--- config.mk ---
export PLATFORM = ihp-sg13g2
export DESIGN_NAME = avg_window_ctrl
export DESIGN_NICKNAME = d
export VERILOG_FILES = /design/src/rtl/avg_window_ctrl.sv
export SDC_FILE = /design/constraint.sdc
export NUM_CORES = 1
export LEC_CHECK = 0
export BUFFER_PORTS_ARGS = -buffer_cell sg13g2_buf_2
export CAP_MARGIN = 20
export CORE_MARGIN = 30
export CORE_UTILIZATION = 45
export DETAILED_ROUTE_END_ITERATION = 6
export GPL_ROUTABILITY_DRIVEN = 0
export PLACE_DENSITY_LB_ADDON = 0.15
export SLEW_MARGIN = 40
export SYNTH_ARGS = -nofsm -noshare
export SYNTH_HDL_FRONTEND = slang
export SYNTH_SLANG_ARGS = --single-unit
--- constraint.sdc ---
create_clock -name Clk_20khz -period 1.6 [get_ports Clk_20khz]
set_input_delay 0.32 -clock Clk_20khz [delete_from_list [all_inputs] [get_ports Clk_20khz]]
set_output_delay 0.32 -clock Clk_20khz [all_outputs]
set_load 0.02 [all_outputs]
--- src/rtl/avg_window_ctrl.sv ---
// Mic window averager: prescaled sampling, windowed sum, 23-step restoring divide.
// Latency 25 edges from the final sample to avg_valid; a held output slot stalls the divider, and windows that complete meanwhile are dropped into overrun.
module avg_window_ctrl #(
    parameter int DATA_W      = 12,
    parameter int CNT_W       = 11,
    parameter int SAMPLE_DIV  = 10,
    parameter int DEFAULT_WIN = 2000
) (
    input  logic              Clk_20khz,
    input  logic              Rst,
    input  logic              En,
    input  logic [DATA_W-1:0] mic_in,
    input  logic [CNT_W-1:0]  win_len,
    input  logic              win_load,
    output logic [DATA_W-1:0] avg_out,
    output logic              avg_valid,
    input  logic              avg_ready,
    output logic              busy,
    output logic              overrun,
    input  logic              ovr_clr
);
    localparam int SUM_W = DATA_W + CNT_W;
    localparam int PRE_W = $clog2(SAMPLE_DIV);
    localparam int IT_W  = $clog2(SUM_W);

    typedef enum logic [1:0] {DIV_IDLE, DIV_RUN, DIV_DONE} div_state_t;

    logic [PRE_W-1:0]  presc;
    logic [SUM_W-1:0]  sum;
    logic [CNT_W-1:0]  sample_cnt;
    logic [CNT_W-1:0]  active_len;
    logic [CNT_W-1:0]  pending_len;
    logic              pending_valid;

    logic              win_done;
    logic [SUM_W-1:0]  snap_sum;
    logic [CNT_W-1:0]  snap_len;

    div_state_t        state;
    logic [SUM_W-1:0]  dvd;
    logic [DATA_W-1:0] quo;
    logic [CNT_W-1:0]  rem;
    logic [CNT_W-1:0]  divisor;
    logic [IT_W-1:0]   iter;

    logic              strobe;
    logic              win_end;
    logic              at_start;
    logic [SUM_W-1:0]  sum_next;
    logic [CNT_W:0]    shifted;
    logic [CNT_W:0]    diff;
    logic              take;
    logic [CNT_W-1:0]  rem_next;

    always_comb begin
        strobe   = En && (presc == PRE_W'(SAMPLE_DIV - 1));
        win_end  = strobe && (sample_cnt == active_len - 1'b1);
        at_start = (sample_cnt == '0) && !strobe;
        sum_next = sum + SUM_W'(mic_in);
        // Remainder stays below the divisor, so the shifted trial value needs one extra bit.
        shifted  = {rem, dvd[SUM_W-1]};
        diff     = shifted - {1'b0, divisor};
        take     = !diff[CNT_W];
        rem_next = take ? diff[CNT_W-1:0] : shifted[CNT_W-1:0];
    end

    // Sampling front end; completed windows are registered before the divider picks them up.
    always_ff @(posedge Clk_20khz) begin
        if (Rst) begin
            presc         <= '0;
            sum           <= '0;
            sample_cnt    <= '0;
            active_len    <= CNT_W'(DEFAULT_WIN);
            pending_len   <= '0;
            pending_valid <= 1'b0;
            win_done      <= 1'b0;
            snap_sum      <= '0;
            snap_len      <= '0;
        end else begin
            win_done <= win_end;
            if (win_end) begin
                snap_sum <= sum_next;
                snap_len <= active_len;
            end
            if (!En) begin
                presc      <= '0;
                sum        <= '0;
                sample_cnt <= '0;
            end else begin
                presc <= strobe ? '0 : presc + 1'b1;
                if (win_end) begin
                    sum        <= '0;
                    sample_cnt <= '0;
                end else if (strobe) begin
                    sum        <= sum_next;
                    sample_cnt <= sample_cnt + 1'b1;
                end
            end
            if (at_start && pending_valid) begin
                active_len    <= pending_len;
                pending_valid <= 1'b0;
            end
            // A load in the transfer cycle overrides the clear and waits for the next window.
            if (win_load) begin
                pending_len   <= (win_len == '0) ? CNT_W'(1) : win_len;
                pending_valid <= 1'b1;
            end
        end
    end

    always_ff @(posedge Clk_20khz) begin
        if (Rst) begin
            state     <= DIV_IDLE;
            dvd       <= '0;
            quo       <= '0;
            rem       <= '0;
            divisor   <= '0;
            iter      <= '0;
            avg_out   <= '0;
            avg_valid <= 1'b0;
            busy      <= 1'b0;
            overrun   <= 1'b0;
        end else begin
            if (avg_valid && avg_ready)
                avg_valid <= 1'b0;
            if (win_done && (state != DIV_IDLE))
                overrun <= 1'b1;
            else if (ovr_clr)
                overrun <= 1'b0;
            case (state)
                DIV_IDLE: begin
                    if (win_done) begin
                        dvd     <= snap_sum;
                        divisor <= snap_len;
                        rem     <= '0;
                        quo     <= '0;
                        iter    <= '0;
                        busy    <= 1'b1;
                        state   <= DIV_RUN;
                    end
                end
                DIV_RUN: begin
                    dvd <= {dvd[SUM_W-2:0], 1'b0};
                    rem <= rem_next;
                    quo <= {quo[DATA_W-2:0], take};
                    if (iter == IT_W'(SUM_W - 1))
                        state <= DIV_DONE;
                    else
                        iter <= iter + 1'b1;
                end
                DIV_DONE: begin
                    if (!avg_valid || avg_ready) begin
                        avg_out   <= quo;
                        avg_valid <= 1'b1;
                        busy      <= 1'b0;
                        state     <= DIV_IDLE;
                    end
                end
                default: state <= DIV_IDLE;
            endcase
        end
    end
endmodule

==> results.py, run 1 <==
metrics = {
    "timing": {
        "fanout_violations": 1,
        "rsz_0062_raised_after_global_routing": "true",
        "hold_ws_ns": 0.106,
        "final-max-slew-violation-count": 0,
        "slew_headroom": 0.898,
        "min_period_ns": 1.66,
        "finalCritPeriodShare": 1.04,
        "hold_violations": 0,
        "setup_ws_ns": -0.0594,
        "worst_clock_skew_ns": 0.00605,
        "timing_worst_slew_pin_value_ns": 0.255,
        "fmax_mhz": 603,
        "setup_viol_count_final": 38,
    },
    "clock_network": {
        "cts.hold.buffers_added": 0,
        "clock_sink_count": 175,
        "h-tree-depth": 5,
        "cts_inserted_buffers": 49,
        "tritoncts_clock_tree": "built",
        "cts_root_buffer": "sg13g2_buf_8",
        "clkLatencyLatePin_ns": 0.37,
        "cts.reportedPaths.clkPinSlew_ns": 0.03,
        "max-clock-path-buffers": 3,
    },
    "logic_synthesis": {
        "flops_latches_synth": 175,
        "ys_seq_area_frac": 0.482,
        "synth_cell_type_count": 37,
        "ys.warnings.count": 1,
        "synthFlopType": "sg13g2_dfrbpq_1",
        "syn-mean-instance-area_um2": 15.3,
        "synth_area_um2": 17800,
        "number_of_cells_produced_by_synthesis": 1160,
    },
    "place": {
        "dp_hpwl_um": 22600,
        "place_area_um2": 19800,
        "portBuffers": 43,
    },
    "final_layout": {
        "antennaDiodeCount": 0,
        "area.sequential_um2": 8580,
        "final_layout_size_suffix_gt1_frac": 0.151,
        "layout.cells.most_common": "sg13g2_nand2_1",
        "mostFrequentLayoutCells": "195 x sg13g2_nand2_1, 175 x sg13g2_tiehi, 169 x sg13g2_dfrbpq_1",
        "filler_cell_count": 2222,
        "finalInstanceArea_um2": 22500,
        "flow.area_growth_from_synthesis_pct": 26.8,
        "area_occupied_by_multi_input_gates_um2": 8400,
        "finalNetCount": 1577,
    },
    "worst_setup_path": {
        "critical_path_endpoint": "snap_sum[22]",
        "cpMostUsedCell": "sg13g2_buf_2",
        "critPathLaunch": "active_len[3]",
        "critical-path-slowest-cell": "sg13g2_or4_1",
        "cpPeakStageDelay_ns": 0.27,
        "kind_of_critical_path": "reg -> reg",
        "worst_ep_required_time_ns": 1.84,
        "critPathMaxFanout": 6,
        "cp_cell_sequence": "or4_1 -> buf_2 -> nor3_2 -> mux2_1 -> nand4_1 -> a221oi_1 -> buf_2 -> buf_2 -> o21ai_1 -> nor3_1",
        "crit-reg2reg-launch": "active_len[3]",
        "cp_num_cells": 10,
        "r2r_cell_count": 10,
        "critical_path.top_delay_family": "simple AND/OR/NAND/NOR gates",
        "setup.worst_path.start_class": "register",
        "critical_path_buf_inv_count": 3,
        "r2r_slack_ns": -0.06,
        "critical_path_endpoint_category": "register",
        "critPathArrivalTime_ns": 1.90,
        "crit-reg2reg-capture": "snap_sum[22]",
    },
    "die": {
        "chipHeight_um": 259,
        "initial_utilization": 0.456,
        "core_region_area_um2": 39000,
        "rows": 52,
        "design.portCount": 44,
        "die-width_um": 259,
        "tap_cells": 0,
        "die_area_um2": 67000,
    },
    "routing": {
        "drtAntennaViolNets": 0,
        "routed-via-count": 8313,
        "drt_drc_violations_left": 0,
        "wl_per_cell_um": 19.6,
        "drt_wl_total_um": 30600,
        "dr.first_iter.drc_count": 358,
        "route.detailed.vias_per_inst": 5.33,
        "detail_route.first_pass.iterations": 4,
    },
    "global_route": {
        "overflow": 0,
        "global_route.usage.total": 0.0607,
        "grt_max_degree": 17,
        "grt_pass1_vias": 8521,
        "grt_antenna_before_repair": 0,
        "grt_first_pass_wirelength_um": 49500,
    },
    "power_and_ir_drop": {
        "vdd_ir_drop_max_mv": 15.8,
        "cellPowerDensity_nw_per_um2": 477,
        "leakagePower_nw": 1130,
    },
    "status": {
        "violated_checks": "fanout limit, setup timing",
        "run_status": "finished with violations",
    },
    "worst_hold_path": {
        "min-delay-path-class": "in -> reg",
    },
    "flow_run": {
        "cap_viol_max_count": 0,
    },
}
[through the flow]
stage | cells | total power, W | worst slack, ns | setup TNS [ns] | util
floorplan | 1334 | 0.00623 | -0.00696 | -0.00714 | -
global placement | 1453 | 0.00631 | -0.220 | -4.16 | 0.509
detailed placement | 1453 | 0.00632 | -0.251 | -5.39 | 0.509
CTS | 1537 | 0.0108 | -0.0239 | -0.142 | 0.557
global route | 1561 | 0.0111 | -0.218 | -7.97 | 0.579
finish | 1561 | 0.0108 | -0.0594 | -0.799 | 0.579
[synth_stat cells, types with 6 or more instances]
cell	n	area, µm²
sg13g2_xor2_1	40	581
sg13g2_or4_1	13	189
sg13g2_buf_8	14	330
sg13g2_and3_1	11	140
sg13g2_nand3_1	34	308
sg13g2_nor2b_1	17	154
sg13g2_buf_4	8	116
sg13g2_nand2b_1	29	263
sg13g2_or2_1	16	145
sg13g2_inv_1	28	152
sg13g2_dfrbpq_1	175	8570
sg13g2_or3_1	7	88.9
sg13g2_nand4_1	13	142
sg13g2_buf_1	59	428
sg13g2_nor2_1	96	697
sg13g2_a21oi_1	144	1310
sg13g2_nor3_1	33	299
sg13g2_and2_1	10	90.7
sg13g2_o21ai_1	84	762
sg13g2_nor4_1	6	65.3
sg13g2_nand2_1	217	1570
sg13g2_buf_2	13	118
sg13g2_a21o_1	6	76.2
sg13g2_a22oi_1	18	195
sg13g2_xnor2_1	35	508
sg13g2_nand3b_1	8	102
sg13g2_a221oi_1	6	87.1
[sequential cells by signal (all words and copies together) (netlist names), 11 cells and up]
signal,flops
active_len,11
dvd,23
quo,12
pending_len,11
avg_out,12
rem,11
sample_cnt,11
divisor,11
snap_len,11
snap_sum,23
sum,23
[where the power goes]
group,total [W],switching [W],internal (W)
clock network,0.00443,0.00144,0.00299
registers,0.00597,0.0000186,0.00595
logic,0.000350,0.000212,0.000138
[cell families after synthesis]
family / after synthesis / synth area share
xor+xnor: 75 / 0.0612
buf+inv: 123 / 0.0648
flops: 175 / 0.482
compound gates: 260 / 0.138
mux: 2 / 0.00204
simple gates: 524 / 0.251
other cells: 1 / 0.000408
[cell type report]
| cell class | instances | area share |
|---|---|---|
| Tie cell | 175 | 0.0563 |
| Clock buffer | 49 | 0.0667 |
| Multi-Input combinational cell | 861 | 0.373 |
| Inverter | 29 | 0.00708 |
| Timing Repair Buffer | 257 | 0.113 |
| Clock inverter | 15 | 0.00362 |
| Sequential cell | 175 | 0.381 |
[layer usage]
layer | share of wire | vias to the layer above | global-route usage | routed length (µm)
Metal1 | - | 4656 | - | -
Metal2 | 0.54 | 3575 | 0.144 | 16500
Metal3 | 0.45 | 82 | 0.103 | 13700
Metal4 | 0.013 | 0 | 0 | 384
Metal5 | 0 | - | 0 | 0
[what timing repair did]
item | 4_1_cts | 5_1_grt
gates resized for setup | 23 | 106
setup buffers | 22 | 29
endpoints found under the setup margin | 35 | 80
pin swaps | 35 | 82
[how the worst min path moves through the flow]
stage,to,startpoint,depth (start not counted)
after floorplan,snap_sum[15],snap_sum[15],2
after global placement,divisor[10],snap_len[10],2
after detailed placement,divisor[6],snap_len[6],2
after CTS,dvd[7],Rst,2
after global routing,dvd[7],Rst,2
final,dvd[6],Rst,2
(Power assumes the default switching activity.)
==> inputs of run 2 (changes only) <==
==> constraint.sdc (replaced) <==
create_clock -name Clk_20khz -period 1.6 [get_ports Clk_20khz]
set_input_delay 0.16 -clock Clk_20khz [delete_from_list [all_inputs] [get_ports Clk_20khz]]
set_output_delay 0.16 -clock Clk_20khz [all_outputs]
set_load 0.02 [all_outputs]
==> results.py, run 2 (synthesis results as in run 1) <==
metrics = {
    "die": {
        "rows": 52,
        "die_area_um2": 67000,
        "initial_utilization": 0.456,
        "design.portCount": 44,
        "core_region_area_um2": 39000,
        "chipHeight_um": 259,
        "die-width_um": 259,
        "tap_cells": 0,
    },
    "global_route": {
        "grt_max_degree": 17,
        "grt_pass1_vias": 8698,
        "global_route.usage.total": 0.0623,
        "grt_first_pass_wirelength_um": 50700,
        "metal3_routing_resource_usage_after_global_routing": 0.104,
        "grt_antenna_before_repair": 0,
        "globalRoute.busiestLayer": "Metal2",
        "gr-usage-metal2": 0.150,
        "overflow": 0,
        "metal4_usage": 0,
    },
    "timing": {
        "min_period_ns": 1.70,
        "hold_violations": 0,
        "setup_viol_count_final": 46,
        "rsz_0062_raised_after_global_routing": "true",
        "fanout_violations": 1,
        "final-max-slew-violation-count": 0,
        "slew_headroom": 0.907,
        "totalNegativeSetupSlack_ns": -2.40,
        "worst_clock_skew_ns": 0.00751,
        "finalCritPeriodShare": 1.06,
        "setup_ws_ns": -0.0988,
        "timing_worst_slew_pin_value_ns": 0.234,
        "hold_ws_ns": 0.0845,
        "fmax_mhz": 589,
    },
    "worst_setup_path": {
        "worst_ep_required_time_ns": 1.84,
        "kind_of_critical_path": "reg -> reg",
        "critPathArrivalTime_ns": 1.94,
        "critical_path_endpoint_category": "register",
        "critPathMaxFanout": 7,
        "setup.worst_path.start_class": "register",
    },
    "status": {
        "run_status": "finished with violations",
        "violated_checks": "fanout limit, setup timing",
    },
    "place": {
        "place_inst": 1429,
        "dp_hpwl_um": 22900,
        "portBuffers": 43,
    },
    "final_layout": {
        "reg_top3": "dvd x23, snap_sum x23, sum x23",
        "final-instance-count-excl-fill": 1541,
        "final_layout_size_suffix_gt1_frac": 0.141,
        "layout.cells.most_common": "sg13g2_nand2_1",
        "mostFrequentLayoutCells": "193 x sg13g2_nand2_1, 175 x sg13g2_tiehi, 168 x sg13g2_dfrbpq_1",
        "post-route-util": 0.575,
        "antennaDiodeCount": 0,
        "flow.area_growth_from_synthesis_pct": 25.9,
        "finalNetCount": 1557,
    },
    "clock_network": {
        "h-tree-depth": 5,
        "cts_root_buffer": "sg13g2_buf_8",
        "clkLatencyLatePin_ns": 0.37,
        "cts.reportedPaths.clkPinSlew_ns": 0.03,
        "cts_inserted_buffers": 49,
        "clock_sink_count": 175,
        "tritoncts_clock_tree": "built",
        "max-clock-path-buffers": 3,
    },
    "routing": {
        "dr.first_iter.drc_count": 287,
        "detail_route.first_pass.iterations": 4,
        "drtAntennaViolNets": 0,
        "wl_per_cell_um": 20.1,
        "drt_wl_total_um": 31000,
        "drt_drc_violations_left": 0,
        "route.detailed.vias_per_inst": 5.43,
        "routed-via-count": 8370,
    },
    "flow_run": {
        "cap_viol_max_count": 0,
    },
    "power_and_ir_drop": {
        "vdd_ir_drop_max_mv": 12.1,
        "cellPowerDensity_nw_per_um2": 481,
        "leakagePower_nw": 1150,
    },
    "worst_hold_path": {
        "min-delay-path-class": "in -> reg",
    },
}
==> run 2: metrics by stage <==
step / cell area (µm²) / total power [W] / worst slack [ns]
final: 22400 / 0.0108 / -0.0988
after global routing: 22400 / 0.0111 / -0.221
after CTS: 21700 / 0.0108 / -0.0408
after detailed placement: 19600 / 0.00631 / -0.0888
after global placement: 19600 / 0.00631 / -0.0318
after floorplan: 19000 / 0.00623 / -0.000183
==> run 2: final timing paths <==
check,to,start,slack [ns],cells past startpoint
max reg2reg,sum[21],active_len[1],-0.1,10
min,presc[0],En,0.08,3
min reg2reg,snap_len[6],snap_len[6],0.29,2
max,sum[21],active_len[1],-0.1,10
==> run 2: layout make-up <==
type | instances | area, µm²
fill | 2178 | 16600
sequential | 175 | 8590
multi-input combinational | 861 | 8320
timing repair buffer | 237 | 2470
clock buffer | 49 | 1500
tie | 175 | 1270
inverter | 29 | 160
clock inverter | 15 | 81.6
==> run 2: timing repair <==
action / in CTS / in global routing
endpoints found under the hold margin: 13 / 0
endpoints found under the setup margin: 38 / 78
pin swaps: 25 / 45
hold buffers: 13 / 0
setup buffers: 17 / 22
gates resized for setup: 27 / 96
==> run 2: critical path, stage by stage, from the launching register on <==
cell	delay [ns]
sg13g2_dfrbpq_2	0.19
sg13g2_or4_1	0.25
sg13g2_nor4_2	0.14
sg13g2_buf_1	0.11
sg13g2_nor2_1	0.04
sg13g2_o21ai_1	0.15
sg13g2_a221oi_1	0.15
sg13g2_or2_2	0.19
sg13g2_buf_8	0.10
sg13g2_or4_1	0.20
sg13g2_o21ai_1	0.05
==> run 2: report_power, final <==
group	total [W]	switching [W]	internal, W
clock network	0.00444	0.00145	0.00299
registers	0.00597	0.0000190	0.00595
logic	0.000346	0.000208	0.000137
==> run 2: routing by layer <==
metal,vias to the layer above,wire length [µm]
Metal5,-,0
Metal4,0,328
Metal3,81,13900
Metal2,3674,16800
Metal1,4615,-
==> inputs of run 3 (changes only) <==
--- a/config.mk
+++ b/config.mk
@@ -7,6 +7,7 @@
 export LEC_CHECK = 0
 export BUFFER_PORTS_ARGS = -buffer_cell sg13g2_buf_2
 export CAP_MARGIN = 20
+export CORE_ASPECT_RATIO = 0.75
 export CORE_MARGIN = 30
 export CORE_UTILIZATION = 45
 export DETAILED_ROUTE_END_ITERATION = 6
==> constraint.sdc (replaced) <==
create_clock -name Clk_20khz -period 1.96 [get_ports Clk_20khz]
set_input_delay 0.196 -clock Clk_20khz [delete_from_list [all_inputs] [get_ports Clk_20khz]]
set_output_delay 0.196 -clock Clk_20khz [all_outputs]
set_load 0.02 [all_outputs]
==> results.py, run 3 (synthesis results as in run 1) <==
metrics = {
    "clock_network": {
        "cts_root_buffer": "sg13g2_buf_8",
        "max-clock-path-buffers": 3,
        "clock_sink_count": 175,
        "clkLatencyLatePin_ns": 0.37,
        "h-tree-depth": 5,
        "cts.reportedPaths.clkPinSlew_ns": 0.03,
        "tritoncts_clock_tree": "built",
        "cts_inserted_buffers": 49,
    },
    "final_layout": {
        "flow.area_growth_from_synthesis_pct": 17.9,
        "final_layout_size_suffix_gt1_frac": 0.0804,
        "layout.cells.most_common": "sg13g2_nand2_1",
        "reg_top3": "dvd x23, snap_sum x23, sum x23",
        "finalInstanceArea_um2": 21000,
        "antennaDiodeCount": 0,
        "mostFrequentLayoutCells": "217 x sg13g2_nand2_1, 175 x sg13g2_dfrbpq_1, 175 x sg13g2_tiehi",
        "finalNetCount": 1471,
    },
    "power_and_ir_drop": {
        "leakagePower_nw": 1210,
        "cellPowerDensity_nw_per_um2": 417,
        "vdd_ir_drop_max_mv": 9.35,
    },
    "worst_setup_path": {
        "setup.worst_path.start_class": "register",
        "critPathLaunch": "active_len[2]",
        "crit-reg2reg-launch": "active_len[2]",
        "critPathMaxFanout": 8,
        "r2r_slack_ns": 0.13,
        "critPathArrivalTime_ns": 2.08,
        "kind_of_critical_path": "reg -> reg",
        "critical_path_endpoint_category": "register",
        "worst_ep_required_time_ns": 2.21,
    },
    "die": {
        "design.portCount": 44,
        "die-width_um": 290,
        "die_area_um2": 67200,
        "chipHeight_um": 232,
        "core_region_area_um2": 38900,
        "initial_utilization": 0.457,
        "tap_cells": 0,
        "rows": 45,
    },
    "timing": {
        "worst_clock_skew_ns": 0.00856,
        "finalCritPeriodShare": 0.935,
        "rsz_0062_raised_after_global_routing": "false",
        "slew_headroom": 0.880,
        "min_period_ns": 1.83,
        "timing_worst_slew_pin_value_ns": 0.301,
        "setup_ws_ns": 0.127,
        "fanout_violations": 1,
        "fmax_mhz": 546,
        "final-max-slew-violation-count": 0,
        "setup_viol_count_final": 0,
        "totalNegativeSetupSlack_ns": 0,
        "hold_violations": 0,
    },
    "global_route": {
        "global_route.usage.total": 0.0600,
        "grt_first_pass_wirelength_um": 50200,
        "grt_antenna_before_repair": 0,
        "overflow": 0,
        "grt_max_degree": 17,
        "grt_pass1_vias": 8471,
    },
    "flow_run": {
        "cap_viol_max_count": 0,
    },
    "place": {
        "portBuffers": 43,
        "dp_hpwl_um": 23400,
        "place_area_um2": 19200,
        "place_worst_setup_slack_ns": 0.0982,
    },
    "routing": {
        "drt_drc_violations_left": 0,
        "wl_metal3_um": 13900,
        "drtAntennaViolNets": 0,
        "route.layer.metal2.wl_um": 16200,
        "routed-via-count": 8048,
        "wl_per_cell_um": 20.9,
        "metal4RoutedLength_um": 397,
        "route.detailed.vias_per_inst": 5.53,
        "drt_wl_total_um": 30500,
        "dr.first_iter.drc_count": 247,
        "detail_route.first_pass.iterations": 4,
    },
    "worst_hold_path": {
        "min-delay-path-class": "in -> reg",
        "hold_start": "win_len[7]",
    },
    "status": {
        "violated_checks": "fanout limit",
        "run_status": "finished with violations",
    },
}
run 3: changes by cell type in the layout (fill, tap and decap cells not counted), sizes merged:
cell,delta
buf,-83
dlygate4sd3,-3
run 3: stage by stage:
step                utilization  std cells  hold WS (ns)  total power [W]
detailed placement        0.492       1376         0.288          0.00514
global placement          0.492       1375         0.288          0.00514
finish                    0.538       1455        0.0226          0.00873
floorplan                     -       1334         0.266          0.00508
global route              0.538       1455       0.00477          0.00899
CTS                       0.537       1449       0.00207          0.00878
run 3: repair_timing:
item,4_1_cts,5_1_grt
setup endpoints to repair,0,16
hold buffers,9,1
resized for setup,0,4
setup buffers,0,5
endpoints found under the hold margin,8,1
run 3: power by group:
| part | switching, W | internal (W) |
|---|---|---|
| registers | 0.0000181 | 0.00486 |
| clock network | 0.00117 | 0.00244 |
| logic | 0.000157 | 0.0000860 |
run 3: routing by layer:
layer,up-vias,share of wire,track usage
Metal2,3555,0.53,0.143
Metal3,58,0.46,0.101
Metal4,0,0.013,0
Metal1,4435,-,-
Metal5,-,0,0
run 3: final cells by class:
cell class | count | area (µm²)
timing repair buffer | 151 | 1320
sequential | 175 | 8570
fill | 2235 | 18000
multi-input combinational | 861 | 8060
clock buffer | 49 | 1500
tie | 175 | 1270
inverter | 29 | 160
clock inverter | 15 | 81.6
run 3: critical path, cell delays in order, from the launching register on:
cell,delay (ns)
sg13g2_dfrbpq_1,0.21
sg13g2_or4_1,0.26
sg13g2_buf_1,0.10
sg13g2_or2_1,0.14
sg13g2_nand2_1,0.04
sg13g2_and4_1,0.18
sg13g2_nand4_1,0.14
sg13g2_buf_4,0.13
sg13g2_buf_2,0.09
sg13g2_buf_2,0.11
sg13g2_buf_1,0.08
sg13g2_or4_1,0.18
sg13g2_nand3_1,0.04
run 3: worst paths after layout:
check                                      end  cells past startpoint
worst max-delay path               snap_sum[5]                     12
worst min-delay path            pending_len[7]                      3
worst max register to register     snap_sum[5]                     12
worst min register to register     snap_sum[4]                      2
